**src/rtl/wb_initiator_pkg.sv**
```systemverilog
// Shared types and constants for the single-transfer Wishbone initiator.
package wb_initiator_pkg;

  typedef enum logic [1:0] {
    ST_IDLE = 2'd0,
    ST_BUS  = 2'd1,
    ST_RESP = 2'd2
  } state_e;

  localparam int unsigned TIMEOUT_CYCLES_DEF = 255;
  localparam int unsigned CNT_W              = 8;
  localparam int unsigned ERR_W              = 8;

endpackage : wb_initiator_pkg

```
**src/rtl/wb_initiator_timeout_ctr.sv**
```systemverilog
// Per-transfer wait counter with a saturating count of transfers that timed out.
module wb_timeout_ctr
  import wb_initiator_pkg::*;
(
  input  logic             wb_clk_i,
  input  logic             wb_rst_i,
  input  logic             clear,
  input  logic             enable,
  input  logic             ack,
  input  logic [CNT_W-1:0] limit,
  output logic             expired,
  output logic [ERR_W-1:0] err_count
);

  logic [CNT_W-1:0] count_q;

  // Expiry marks the last allowed wait cycle; an ACK in that cycle still wins.
  assign expired = enable && (count_q == (limit - CNT_W'(1)));

  always_ff @(posedge wb_clk_i) begin
    if (wb_rst_i) begin
      count_q   <= '0;
      err_count <= '0;
    end else begin
      if (clear) begin
        count_q <= '0;
      end else if (enable) begin
        count_q <= count_q + CNT_W'(1);
      end
      if (expired && !ack && (err_count != {ERR_W{1'b1}})) begin
        err_count <= err_count + ERR_W'(1);
      end
    end
  end

endmodule : wb_timeout_ctr

```
**src/rtl/wb_initiator.sv**
```systemverilog
// Wishbone classic initiator: one command in, one bus cycle, one response out.
module wb_initiator
  import wb_initiator_pkg::*;
#(
  parameter int unsigned TIMEOUT_CYCLES = TIMEOUT_CYCLES_DEF,
  parameter int unsigned ADR_W          = 32,
  parameter int unsigned DAT_W          = 32
) (
  input  logic               wb_clk_i,
  input  logic               wb_rst_i,
  input  logic               cmd_valid,
  output logic               cmd_ready,
  input  logic               cmd_we,
  input  logic [ADR_W-1:0]   cmd_adr,
  input  logic [DAT_W-1:0]   cmd_dat,
  input  logic [DAT_W/8-1:0] cmd_sel,
  output logic               rsp_valid,
  input  logic               rsp_ready,
  output logic [DAT_W-1:0]   rsp_dat,
  output logic               rsp_err,
  output logic               wbm_cyc_o,
  output logic               wbm_stb_o,
  output logic               wbm_we_o,
  output logic [DAT_W/8-1:0] wbm_sel_o,
  output logic [ADR_W-1:0]   wbm_adr_o,
  output logic [DAT_W-1:0]   wbm_dat_o,
  input  logic               wbm_ack_i,
  input  logic [DAT_W-1:0]   wbm_dat_i,
  output logic [ERR_W-1:0]   err_count
);

  localparam int unsigned SEL_W = DAT_W / 8;

  state_e           state_q, state_d;
  logic             cmd_ready_d;
  logic             rsp_valid_d;
  logic [DAT_W-1:0] rsp_dat_d;
  logic             rsp_err_d;
  logic             cyc_d;
  logic             load_cmd;
  logic             ctr_clear;
  logic             ctr_enable;
  logic             expired;

  assign ctr_enable = (state_q == ST_BUS);

  wb_timeout_ctr u_timeout_ctr (
    .wb_clk_i  (wb_clk_i),
    .wb_rst_i  (wb_rst_i),
    .clear     (ctr_clear),
    .enable    (ctr_enable),
    .ack       (wbm_ack_i),
    .limit     (CNT_W'(TIMEOUT_CYCLES)),
    .expired   (expired),
    .err_count (err_count)
  );

  // Next-state and next-output logic; every output is registered below.
  always_comb begin
    state_d     = state_q;
    cmd_ready_d = cmd_ready;
    rsp_valid_d = rsp_valid;
    rsp_dat_d   = rsp_dat;
    rsp_err_d   = rsp_err;
    cyc_d       = wbm_cyc_o;
    load_cmd    = 1'b0;
    ctr_clear   = 1'b0;
    unique case (state_q)
      ST_IDLE: begin
        if (cmd_valid && cmd_ready) begin
          load_cmd    = 1'b1;
          ctr_clear   = 1'b1;
          cyc_d       = 1'b1;
          cmd_ready_d = 1'b0;
          state_d     = ST_BUS;
        end
      end
      ST_BUS: begin
        if (wbm_ack_i) begin
          cyc_d       = 1'b0;
          rsp_valid_d = 1'b1;
          rsp_dat_d   = wbm_we_o ? '0 : wbm_dat_i;
          rsp_err_d   = 1'b0;
          state_d     = ST_RESP;
        end else if (expired) begin
          cyc_d       = 1'b0;
          rsp_valid_d = 1'b1;
          rsp_dat_d   = '0;
          rsp_err_d   = 1'b1;
          state_d     = ST_RESP;
        end
      end
      ST_RESP: begin
        if (rsp_ready) begin
          rsp_valid_d = 1'b0;
          cmd_ready_d = 1'b1;
          state_d     = ST_IDLE;
        end
      end
      default: begin
        cyc_d       = 1'b0;
        rsp_valid_d = 1'b0;
        cmd_ready_d = 1'b1;
        state_d     = ST_IDLE;
      end
    endcase
  end

  always_ff @(posedge wb_clk_i) begin
    if (wb_rst_i) begin
      state_q   <= ST_IDLE;
      cmd_ready <= 1'b1;
      rsp_valid <= 1'b0;
      rsp_dat   <= '0;
      rsp_err   <= 1'b0;
      wbm_cyc_o <= 1'b0;
      wbm_stb_o <= 1'b0;
      wbm_we_o  <= 1'b0;
      wbm_sel_o <= '0;
      wbm_adr_o <= '0;
      wbm_dat_o <= '0;
    end else begin
      state_q   <= state_d;
      cmd_ready <= cmd_ready_d;
      rsp_valid <= rsp_valid_d;
      rsp_dat   <= rsp_dat_d;
      rsp_err   <= rsp_err_d;
      wbm_cyc_o <= cyc_d;
      wbm_stb_o <= cyc_d;
      // Payload is held between transfers; only CYC/STB qualify the bus.
      if (load_cmd) begin
        wbm_we_o  <= cmd_we;
        wbm_sel_o <= SEL_W'(cmd_sel);
        wbm_adr_o <= cmd_adr;
        wbm_dat_o <= cmd_dat;
      end
    end
  end

endmodule : wb_initiator
```
**config.mk**
```make
export PLATFORM = asap7
export DESIGN_NAME = wb_initiator
export DESIGN_NICKNAME = d
export VERILOG_FILES = /design/src/rtl/wb_initiator_pkg.sv /design/src/rtl/wb_initiator_timeout_ctr.sv /design/src/rtl/wb_initiator.sv
export SDC_FILE = /design/constraint.sdc
export NUM_CORES = 1
export LEC_CHECK = 0
export ABC_CLOCK_PERIOD_IN_PS = 450
export BUFFER_PORTS_ARGS = -buffer_cell BUFx2_ASAP7_75t_R
export CELL_PAD_IN_SITES_DETAIL_PLACEMENT = 0
export CELL_PAD_IN_SITES_GLOBAL_PLACEMENT = 1
export CORE_AREA = 1 1 16 16.2
export CORNER = WC
export CTS_BUF_LIST = BUFx8_ASAP7_75t_R
export DETAILED_ROUTE_END_ITERATION = 12
export DIE_AREA = 0 0 17 17.2
export GPL_ROUTABILITY_DRIVEN = 0
export PLACE_DENSITY_LB_ADDON = 0.1
export SYNTH_ARGS = -nofsm -noshare
export SYNTH_HDL_FRONTEND = slang
export SYNTH_SLANG_ARGS = --single-unit
```
**constraint.sdc**
```tcl
# times in ps, capacitances in fF
create_clock -name wb_clk_i -period 450 [get_ports wb_clk_i]
set_input_delay 67.5 -clock wb_clk_i [delete_from_list [all_inputs] [get_ports wb_clk_i]]
set_output_delay 67.5 -clock wb_clk_i [all_outputs]
set_load 1 [all_outputs]
```
==> results.json, run 1 <==
{
  "outcome": "finished clean",
  "use_m4_pct": 3.644,
  "synth_top_cells_by_count": "123 x DFFHQNx1, 120 x INVx1, 105 x BUFx2, 78 x NAND2x1, 73 x OA211x2",
  "post-route-min-period_ps": 431.0,
  "rrSetupSlack_ps": 19,
  "layoutNonFillerInstCount": 935,
  "clk_pin_slew_ps": 23,
  "cts_tree": "built",
  "synth.distinct_cells": 23,
  "slowest_delay_ps": 103,
  "fmaxAchievable_mhz": 2320,
  "busiest_layer": "M2",
  "viasPerCell": 6.138,
  "io_pins": 220,
  "r2r-start": "u_timeout_ctr.count_q[2]",
  "multi_input_area_um2": 30.17,
  "tightest_slew_ps": 222.3,
  "grt_pass1_vias": 5673,
  "crit_fanout": 35,
  "maxSlewViolCount": 0,
  "routed_wl_mm": 1.764,
  "p_per_area_mw_per_mm2": 6280,
  "worst_setup_path_start_kind": "flop",
  "die_h_um": 17.20,
  "holdWs_ps": 27.06,
  "fin_area_um2": 96.53,
  "crit_buf_inv": 1,
  "grt_pass1_wl_mm": 2.762,
  "synth_top_area_cell": "DFFHQNx1",
  "slowest_stage": "OR5x1",
  "syn_to_final_growth_pct": 21.04,
  "h-tree-depth": 4,
  "track_usage_pct": 7.391,
  "synth_area_per_cell_um2": 0.1194,
  "rsz0062_at_grt": "no",
  "syn_inst": 668,
  "yosysMostFrequentCell": "DFFHQNx1",
  "maxCapViolCount": 0,
  "r2r_cells": 6,
  "die_w_um": 17,
  "crit_arrival_ps": 498,
  "seq_area_um2": 35.87,
  "synthTopCellsByArea": "DFFHQNx1 45%, OA211x2 11%, BUFx2 9.6%",
  "port_buffers": 219,
  "synthesis.area_um2": 79.75,
  "syn-num-nets": 774,
  "overflow": 0,
  "async_flop_share_pct": 0,
  "cts_buffers": 17,
  "routedWlPerCell_um": 1.887,
  "diodes": 0,
  "synth_ff_type": "DFFHQNx1",
  "min_path_type": "primary input to flop",
  "postCtsSetupBuffers": 0,
  "dp_hpwl_mm": 1.292,
  "path_delay_family": "simple AND/OR/NAND/NOR gates",
  "core_um2": 226.2,
  "synth-seq-cells": 123,
  "dr.pass1.iters": 3,
  "finClkSkew_ps": 5.860,
  "cts_sinks": 123,
  "clockRootBuffer": "BUFx8",
  "final_nets": 919,
  "clock_latency_ps": 89,
  "layout-drive-gt1-share_pct": 42.89,
  "synth_top_area_share_pct": 44.97,
  "fillCellCount": 1198,
  "seq_area_frac_synth_pct": 44.97,
  "hold_violations": 0,
  "r2r_end": "rsp_dat[2]",
  "power.leakage_nw": 1249,
  "path_cells": "OR3x1, OR5x1, OAI22x1, BUFx6f, AND3x1, AO21x1",
  "end_kind": "flop",
  "ctsHoldBuffers": 0,
  "final_antenna_net_count": 0,
  "yosys_warnings": 1,
  "grt_max_degree": 80,
  "initial_core_util_pct": 35.26,
  "core.rowCount": 56,
  "max-clock-path-buffers": 2,
  "m3_length_um": 792,
  "worstSetupPathType": "flop to flop",
  "dp.cells": 906,
  "cts_resized": 0,
  "drt-m2-wl_um": 695,
  "finalSetupTns_ps": 0,
  "placed_cell_area_um2": 92.67,
  "total_power_mw": 0.6063,
  "cp-startpoint": "u_timeout_ctr.count_q[2]",
  "crit_cells": 6,
  "drc": 0,
  "drtIter0Drc": 103,
  "die_area_um2": 292.4,
  "wl_m4_um": 175,
  "setup_viol": 0,
  "relSlewSlack_pct": 30.54,
  "cp.required_ps": 517,
  "use_m2_pct": 16.46,
  "use_m3_pct": 13.41,
  "crit_path_end": "rsp_dat[2]",
  "peakVddDrop_v": 0.001822,
  "period_share_pct": 95.79,
  "num_vias": 5739
}
-- layout make-up --
type	instances	share of cell area, %
multi-input cells	312	31.25
clock buffers	18	3.262
inverters	120	5.452
flip-flops and latches	123	37.15
well taps	112	3.383
repair buffers	239	18.76
clock inverters	11	0.7401
-- where the power goes --
group	internal [mW]	switching [mW]	leakage [nW]
combinational	0.0565	0.0478	851
sequential	0.282	0.0122	329
clock	0.111	0.0951	69.0
total	0.450	0.155	1250
-- logic make-up after synthesis --
family | count (synthesis) | share of synthesized area [%]
XOR/XNOR | 2 | 0.4022
buffers and inverters | 233 | 17.20
flip-flops | 123 | 44.97
AO/OA/AOI/OAI | 123 | 16.71
AND/OR/NAND/NOR | 187 | 20.71
-- layer usage --
| metal | part of all wire (%) | vias to the layer above |
|---|---|---|
| M7 | 0 | - |
| M5 | 5.7 | 0 |
| M2 | 39 | 2929 |
| M6 | 0 | 0 |
| M1 | - | 2345 |
| M3 | 45 | 329 |
| M4 | 9.9 | 136 |
-- placed cells by master (no fill, tap or decap) --
cell type and instances:
BUFx6f 8, XNOR2x2 1, AND2x2 3, AO21x1 35
AND3x1 43, OR3x1 13, AOI21x1 2, INVx3 2
OA22x2 1, DFFHQNx1 123, XOR2x2 1, BUFx5 1
OR5x1 2, INVx2 4, INVx4 3, OAI22x1 1
OA211x2 73, NAND2x1 78, BUFx2 226, OR2x2 4
NOR2x1 37, OA21x2 4, BUFx8 18, OR4x1 7
AO32x1 1, INVx1 122, BUFx3 4, OAI21x1 6
-- stage by stage --
stage                     worst slack (ps)  util [%]
final                                18.96     42.68
after global routing                 3.906     42.68
after CTS                            21.32     42.68
after detailed placement             21.30     40.97
after global placement               26.88     40.97
after floorplan                      3.222         -
-- flip-flops by register name, indices dropped and copies added (netlist names), 2 cells and up --
signal	flops
state_q	2
rsp_dat	32
wbm_sel_o	4
u_timeout_ctr.err_count	8
wbm_adr_o	32
wbm_dat_o	32
u_timeout_ctr.count_q	8
-- worst min-delay path by stage --
stage	startpoint	endpoint	slack (ps)	cells after the start
detailed placement	u_timeout_ctr.err_count[7]	u_timeout_ctr.err_count[7]	84	1
global route	cmd_adr[5]	wbm_adr_o[5]	21	2
floorplan	u_timeout_ctr.err_count[7]	u_timeout_ctr.err_count[7]	81	1
finish	wbm_dat_i[14]	rsp_dat[14]	27	3
CTS	wbm_dat_i[14]	rsp_dat[14]	23	3
global placement	u_timeout_ctr.err_count[7]	u_timeout_ctr.err_count[7]	84	1
-- worst register-to-register path: cells and delay by family (launching register included) --
| kind | cells | stage delay [ps] |
|---|---|---|
| AOI/OAI and AO/OA | 2 | 65 |
| buffers and inverters | 1 | 52 |
| DFF | 1 | 81 |
| and+or+nand+nor | 3 | 212 |
Power figures use the tool's default switching activity.
==> run 2, diff against run 1 <==
- PLACE_DENSITY: default -> 0.77
- PLACE_DENSITY_LB_ADDON: 0.1 -> default
==> results.json, run 2 (synthesis gave the netlist of run 1 again) <==
{
  "drt-m2-wl_um": 702,
  "layout-drive-gt1-share_pct": 43.27,
  "power.leakage_nw": 1255,
  "clockRootBuffer": "BUFx8",
  "grt_max_degree": 80,
  "finClkSkew_ps": 7.011,
  "hold_violations": 0,
  "p_per_area_mw_per_mm2": 6440,
  "swShare_pct": 27.76,
  "diodes": 0,
  "grt_pass1_vias": 5374,
  "syn_to_final_growth_pct": 22.25,
  "final_common_cell": "BUFx2",
  "rsz0062_at_grt": "no",
  "die_h_um": 17.20,
  "fmaxAchievable_mhz": 2316,
  "final_antenna_net_count": 0,
  "postCtsSetupBuffers": 0,
  "ctsHoldBuffers": 0,
  "track_usage_pct": 6.919,
  "drc": 0,
  "routed_wl_mm": 1.674,
  "core_um2": 226.2,
  "maxCapViolCount": 0,
  "end_kind": "flop",
  "cts_buffers": 17,
  "top_layer": "M5",
  "min_path_type": "primary input to flop",
  "sequentialPowerShare_pct": 46.8,
  "die_w_um": 17,
  "final_cell_mix": "228 x BUFx2, 123 x DFFHQNx1, 120 x INVx1",
  "post-route-min-period_ps": 431.9,
  "dp_hpwl_mm": 1.213,
  "fin_area_um2": 97.50,
  "cts_sinks": 123,
  "wl_m4_um": 178,
  "port_buffers": 219,
  "initial_core_util_pct": 35.26,
  "multi_input_area_um2": 30.17,
  "drtIter0Drc": 114,
  "crit_arrival_ps": 502,
  "worst_setup_path_start_kind": "flop",
  "pwr-share-comb_pct": 16.4,
  "crit_fanout": 35,
  "outcome": "finished clean",
  "grt_pass1_wl_mm": 2.580,
  "period_share_pct": 95.97,
  "m3_length_um": 693,
  "seq_area_um2": 35.87,
  "dr.pass1.iters": 3,
  "fillCellCount": 1194,
  "routedWlPerCell_um": 1.787,
  "max-clock-path-buffers": 2,
  "overflow": 0,
  "worstSetupPathType": "flop to flop",
  "internal_power_mw": 0.4523,
  "tightest_slew_ps": 230.3,
  "maxSlewViolCount": 0,
  "io_pins": 220,
  "cts_resized": 0,
  "num_vias": 5599,
  "final_nets": 918,
  "clock_latency_ps": 91,
  "power.switching_mw": 0.1743,
  "viasPerCell": 5.975,
  "cts_tree": "built",
  "peakVddDrop_v": 0.001832,
  "cp.required_ps": 520,
  "clkPwrFrac_pct": 36.8,
  "die_area_um2": 292.4,
  "clk_pin_slew_ps": 26,
  "setup_viol": 0,
  "top_regs": "rsp_dat (32), wbm_adr_o (32), wbm_dat_o (32)",
  "placed_cell_area_um2": 92.45,
  "h-tree-depth": 4,
  "finalSetupTns_ps": 0,
  "core.rowCount": 56,
  "relSlewSlack_pct": 28.03
}
## run 2: changes by cell type in the layout (fill, tap and decap cells not counted), sizes merged
| cell | previous run | this run |
|---|---|---|
| BUF | 257 | 255 |
| CKINVDC | 0 | 3 |
| INV | 131 | 132 |
## run 2: stage by stage
stage	worst slack, ps	util [%]	cells	total power, mW	hold WS [ps]
2_1_floorplan	3.222	-	668	0.3837	80.87
3_5_place_dp	25.31	40.88	905	0.4063	85.14
3_3_place_gp	28.97	40.88	905	0.4064	84.28
5_1_grt	4.193	43.11	937	0.6485	15.30
6_report	18.13	43.11	937	0.6279	21.05
4_1_cts	26.14	43.11	937	0.6337	21.08
## run 2: power by group through the flow
stage	registers [mW]	clock network, mW	logic (mW)
6_report	0.294	0.231	0.103
5_1_grt	0.295	0.244	0.110
4_1_cts	0.294	0.235	0.105
3_5_place_dp	0.302	0	0.104
3_3_place_gp	0.302	0	0.104
2_1_floorplan	0.301	0	0.0825
## run 2: layer usage
metal,vias up,track usage [%]
M7,-,0
M6,0,0
M5,0,3.175
M4,126,3.440
M3,351,11.57
M2,2776,16.37
M1,2346,-
## run 2: worst paths after layout
check | start | end | slack (ps) | cells past startpoint
worst max-delay path | u_timeout_ctr.count_q[4] | rsp_dat[2] | 18 | 6
worst min-delay path | wbm_dat_i[15] | rsp_dat[15] | 21 | 3
worst max register to register | u_timeout_ctr.count_q[4] | rsp_dat[2] | 18 | 6
worst min register to register | u_timeout_ctr.err_count[7] | u_timeout_ctr.err_count[7] | 86 | 1
## run 2: cell type report
class / count / area share (%)
flip-flops and latches: 123 / 36.79
multi-input cells: 312 / 30.94
repair buffers: 238 / 18.33
inverters: 120 / 5.413
well taps: 112 / 3.350
clock buffers: 17 / 3.051
clock inverters: 15 / 2.124
## run 2: critical path: stages (launching register included)
cell and delay [ps]:
DFFHQNx1 80, OR3x1 48, OR5x1 104, OAI22x1 38, BUFx6f 52, AND3x1 49, AO21x1 25
==> run 3, diff against run 2 <==
- REMOVE_ABC_BUFFERS: default -> 1
==> results.json, run 3 (synthesis gave the netlist of run 1 again) <==
{
  "placed_cell_area_um2": 92.47,
  "final_antenna_net_count": 0,
  "top_regs": "rsp_dat (32), wbm_adr_o (32), wbm_dat_o (32)",
  "hold_violations": 0,
  "port_buffers": 219,
  "power.leakage_nw": 1255,
  "crit_fanout": 35,
  "fin_area_um2": 96.84,
  "layout-drive-gt1-share_pct": 43.41,
  "setup_viol": 0,
  "final_common_cell": "BUFx2",
  "p_per_area_mw_per_mm2": 6435,
  "peakVddDrop_v": 0.001736,
  "tightest_slew_ps": 232.6,
  "ctsHoldBuffers": 0,
  "drt-m2-wl_um": 706,
  "die_w_um": 17,
  "h-tree-depth": 4,
  "io_pins": 220,
  "clk_pin_slew_ps": 25,
  "m3_length_um": 654,
  "outcome": "finished clean",
  "syn_to_final_growth_pct": 21.43,
  "num_vias": 5733,
  "crit_arrival_ps": 498,
  "post-route-min-period_ps": 430.6,
  "maxSlewViolCount": 0,
  "cts_sinks": 123,
  "dp_hpwl_mm": 1.238,
  "period_share_pct": 95.68,
  "end_kind": "flop",
  "die_h_um": 17.20,
  "final_cell_mix": "230 x BUFx2, 123 x DFFHQNx1, 120 x INVx1",
  "maxCapViolCount": 0,
  "core.rowCount": 56,
  "cts_buffers": 17,
  "grt_pass1_vias": 5292,
  "cts_tree": "built",
  "routedWlPerCell_um": 1.826,
  "worstSetupPathType": "flop to flop",
  "dp.cells": 907,
  "total_power_mw": 0.6232,
  "worst_setup_path_start_kind": "flop",
  "initial_core_util_pct": 35.26,
  "clockRootBuffer": "BUFx8",
  "core_um2": 226.2,
  "post-route-util_pct": 42.82,
  "drc": 0,
  "rsz0062_at_grt": "no",
  "grt_pass1_wl_mm": 2.674,
  "holdWs_ps": 26.37,
  "setup_ws_ps": 19.42,
  "fmaxAchievable_mhz": 2322,
  "layoutNonFillerInstCount": 939,
  "finalSetupTns_ps": 0,
  "grt_max_degree": 80,
  "diodes": 0,
  "viasPerCell": 6.105,
  "max-clock-path-buffers": 2,
  "final_nets": 920,
  "cp.required_ps": 518,
  "die_area_um2": 292.4,
  "min_path_type": "primary input to flop",
  "wl_m4_um": 294,
  "overflow": 0,
  "relSlewSlack_pct": 27.30,
  "track_usage_pct": 7.080,
  "dr.pass1.iters": 4,
  "slowest_delay_ps": 104,
  "slowest_stage": "OR5x1",
  "routed_wl_mm": 1.715,
  "finClkSkew_ps": 5.909,
  "clock_latency_ps": 89,
  "preCtsSetupSlack_ps": 14.70,
  "drtIter0Drc": 176,
  "path_cells": "OR3x1, OR5x1, OAI22x1, BUFx6f, AND3x1, AO21x1"
}
-- run 3: cell count changes in the layout (fill, tap and decap cells not counted), sizes merged --
cell | before | now
CKINVDC | 3 | 0
BUF | 255 | 258
INV | 132 | 134
-- run 3: path summary, 6_finish.rpt --
check                                  start                    endpoint  slack (ps)  cells past startpoint
hold / removal                 wbm_dat_i[13]                 rsp_dat[13]          26                      3
setup / recovery    u_timeout_ctr.count_q[3]                  rsp_dat[5]          19                      6
hold reg to reg   u_timeout_ctr.err_count[7]  u_timeout_ctr.err_count[7]          85                      1
setup reg to reg    u_timeout_ctr.count_q[3]                  rsp_dat[5]          19                      6
-- run 3: area by class of cell --
class	count	area [µm²]
clock buffers	18	3.149
clock inverters	14	1.196
fillers	1185	129.3
inverters	120	5.263
multi-input cells	312	30.17
flip-flops and latches	123	35.87
well taps	112	3.266
repair buffers	240	17.93
-- run 3: critical path: cells and delay by family, from the launching register on --
family | cells | cell delay [ps]
AOI/OAI and AO/OA | 2 | 64
DFF | 1 | 81
buffers and inverters | 1 | 55
and+or+nand+nor | 3 | 199
-- run 3: layer usage --
metal / track usage (%) / vias to the layer above / share of wire [%]
M1: - / 2350 / -
M2: 16.85 / 2880 / 41
M3: 10.83 / 413 / 38
M4: 5.779 / 90 / 17
M5: 2.213 / 0 / 3.5
M6: 0 / 0 / 0
M7: 0 / - / 0
-- run 3: repair_timing --
| item | CTS | global route |
|---|---|---|
| setup buffers | 0 | 0 |
| endpoints found under the setup margin | 0 | 21 |
| gates resized for setup | 0 | 1 |
-- run 3: power breakdown --
group / internal [mW] / switching (mW) / leakage (nW) / total, mW
clock: 0.118 / 0.108 / 78.5 / 0.226
combinational: 0.0555 / 0.0470 / 847 / 0.103
sequential: 0.282 / 0.0120 / 329 / 0.294
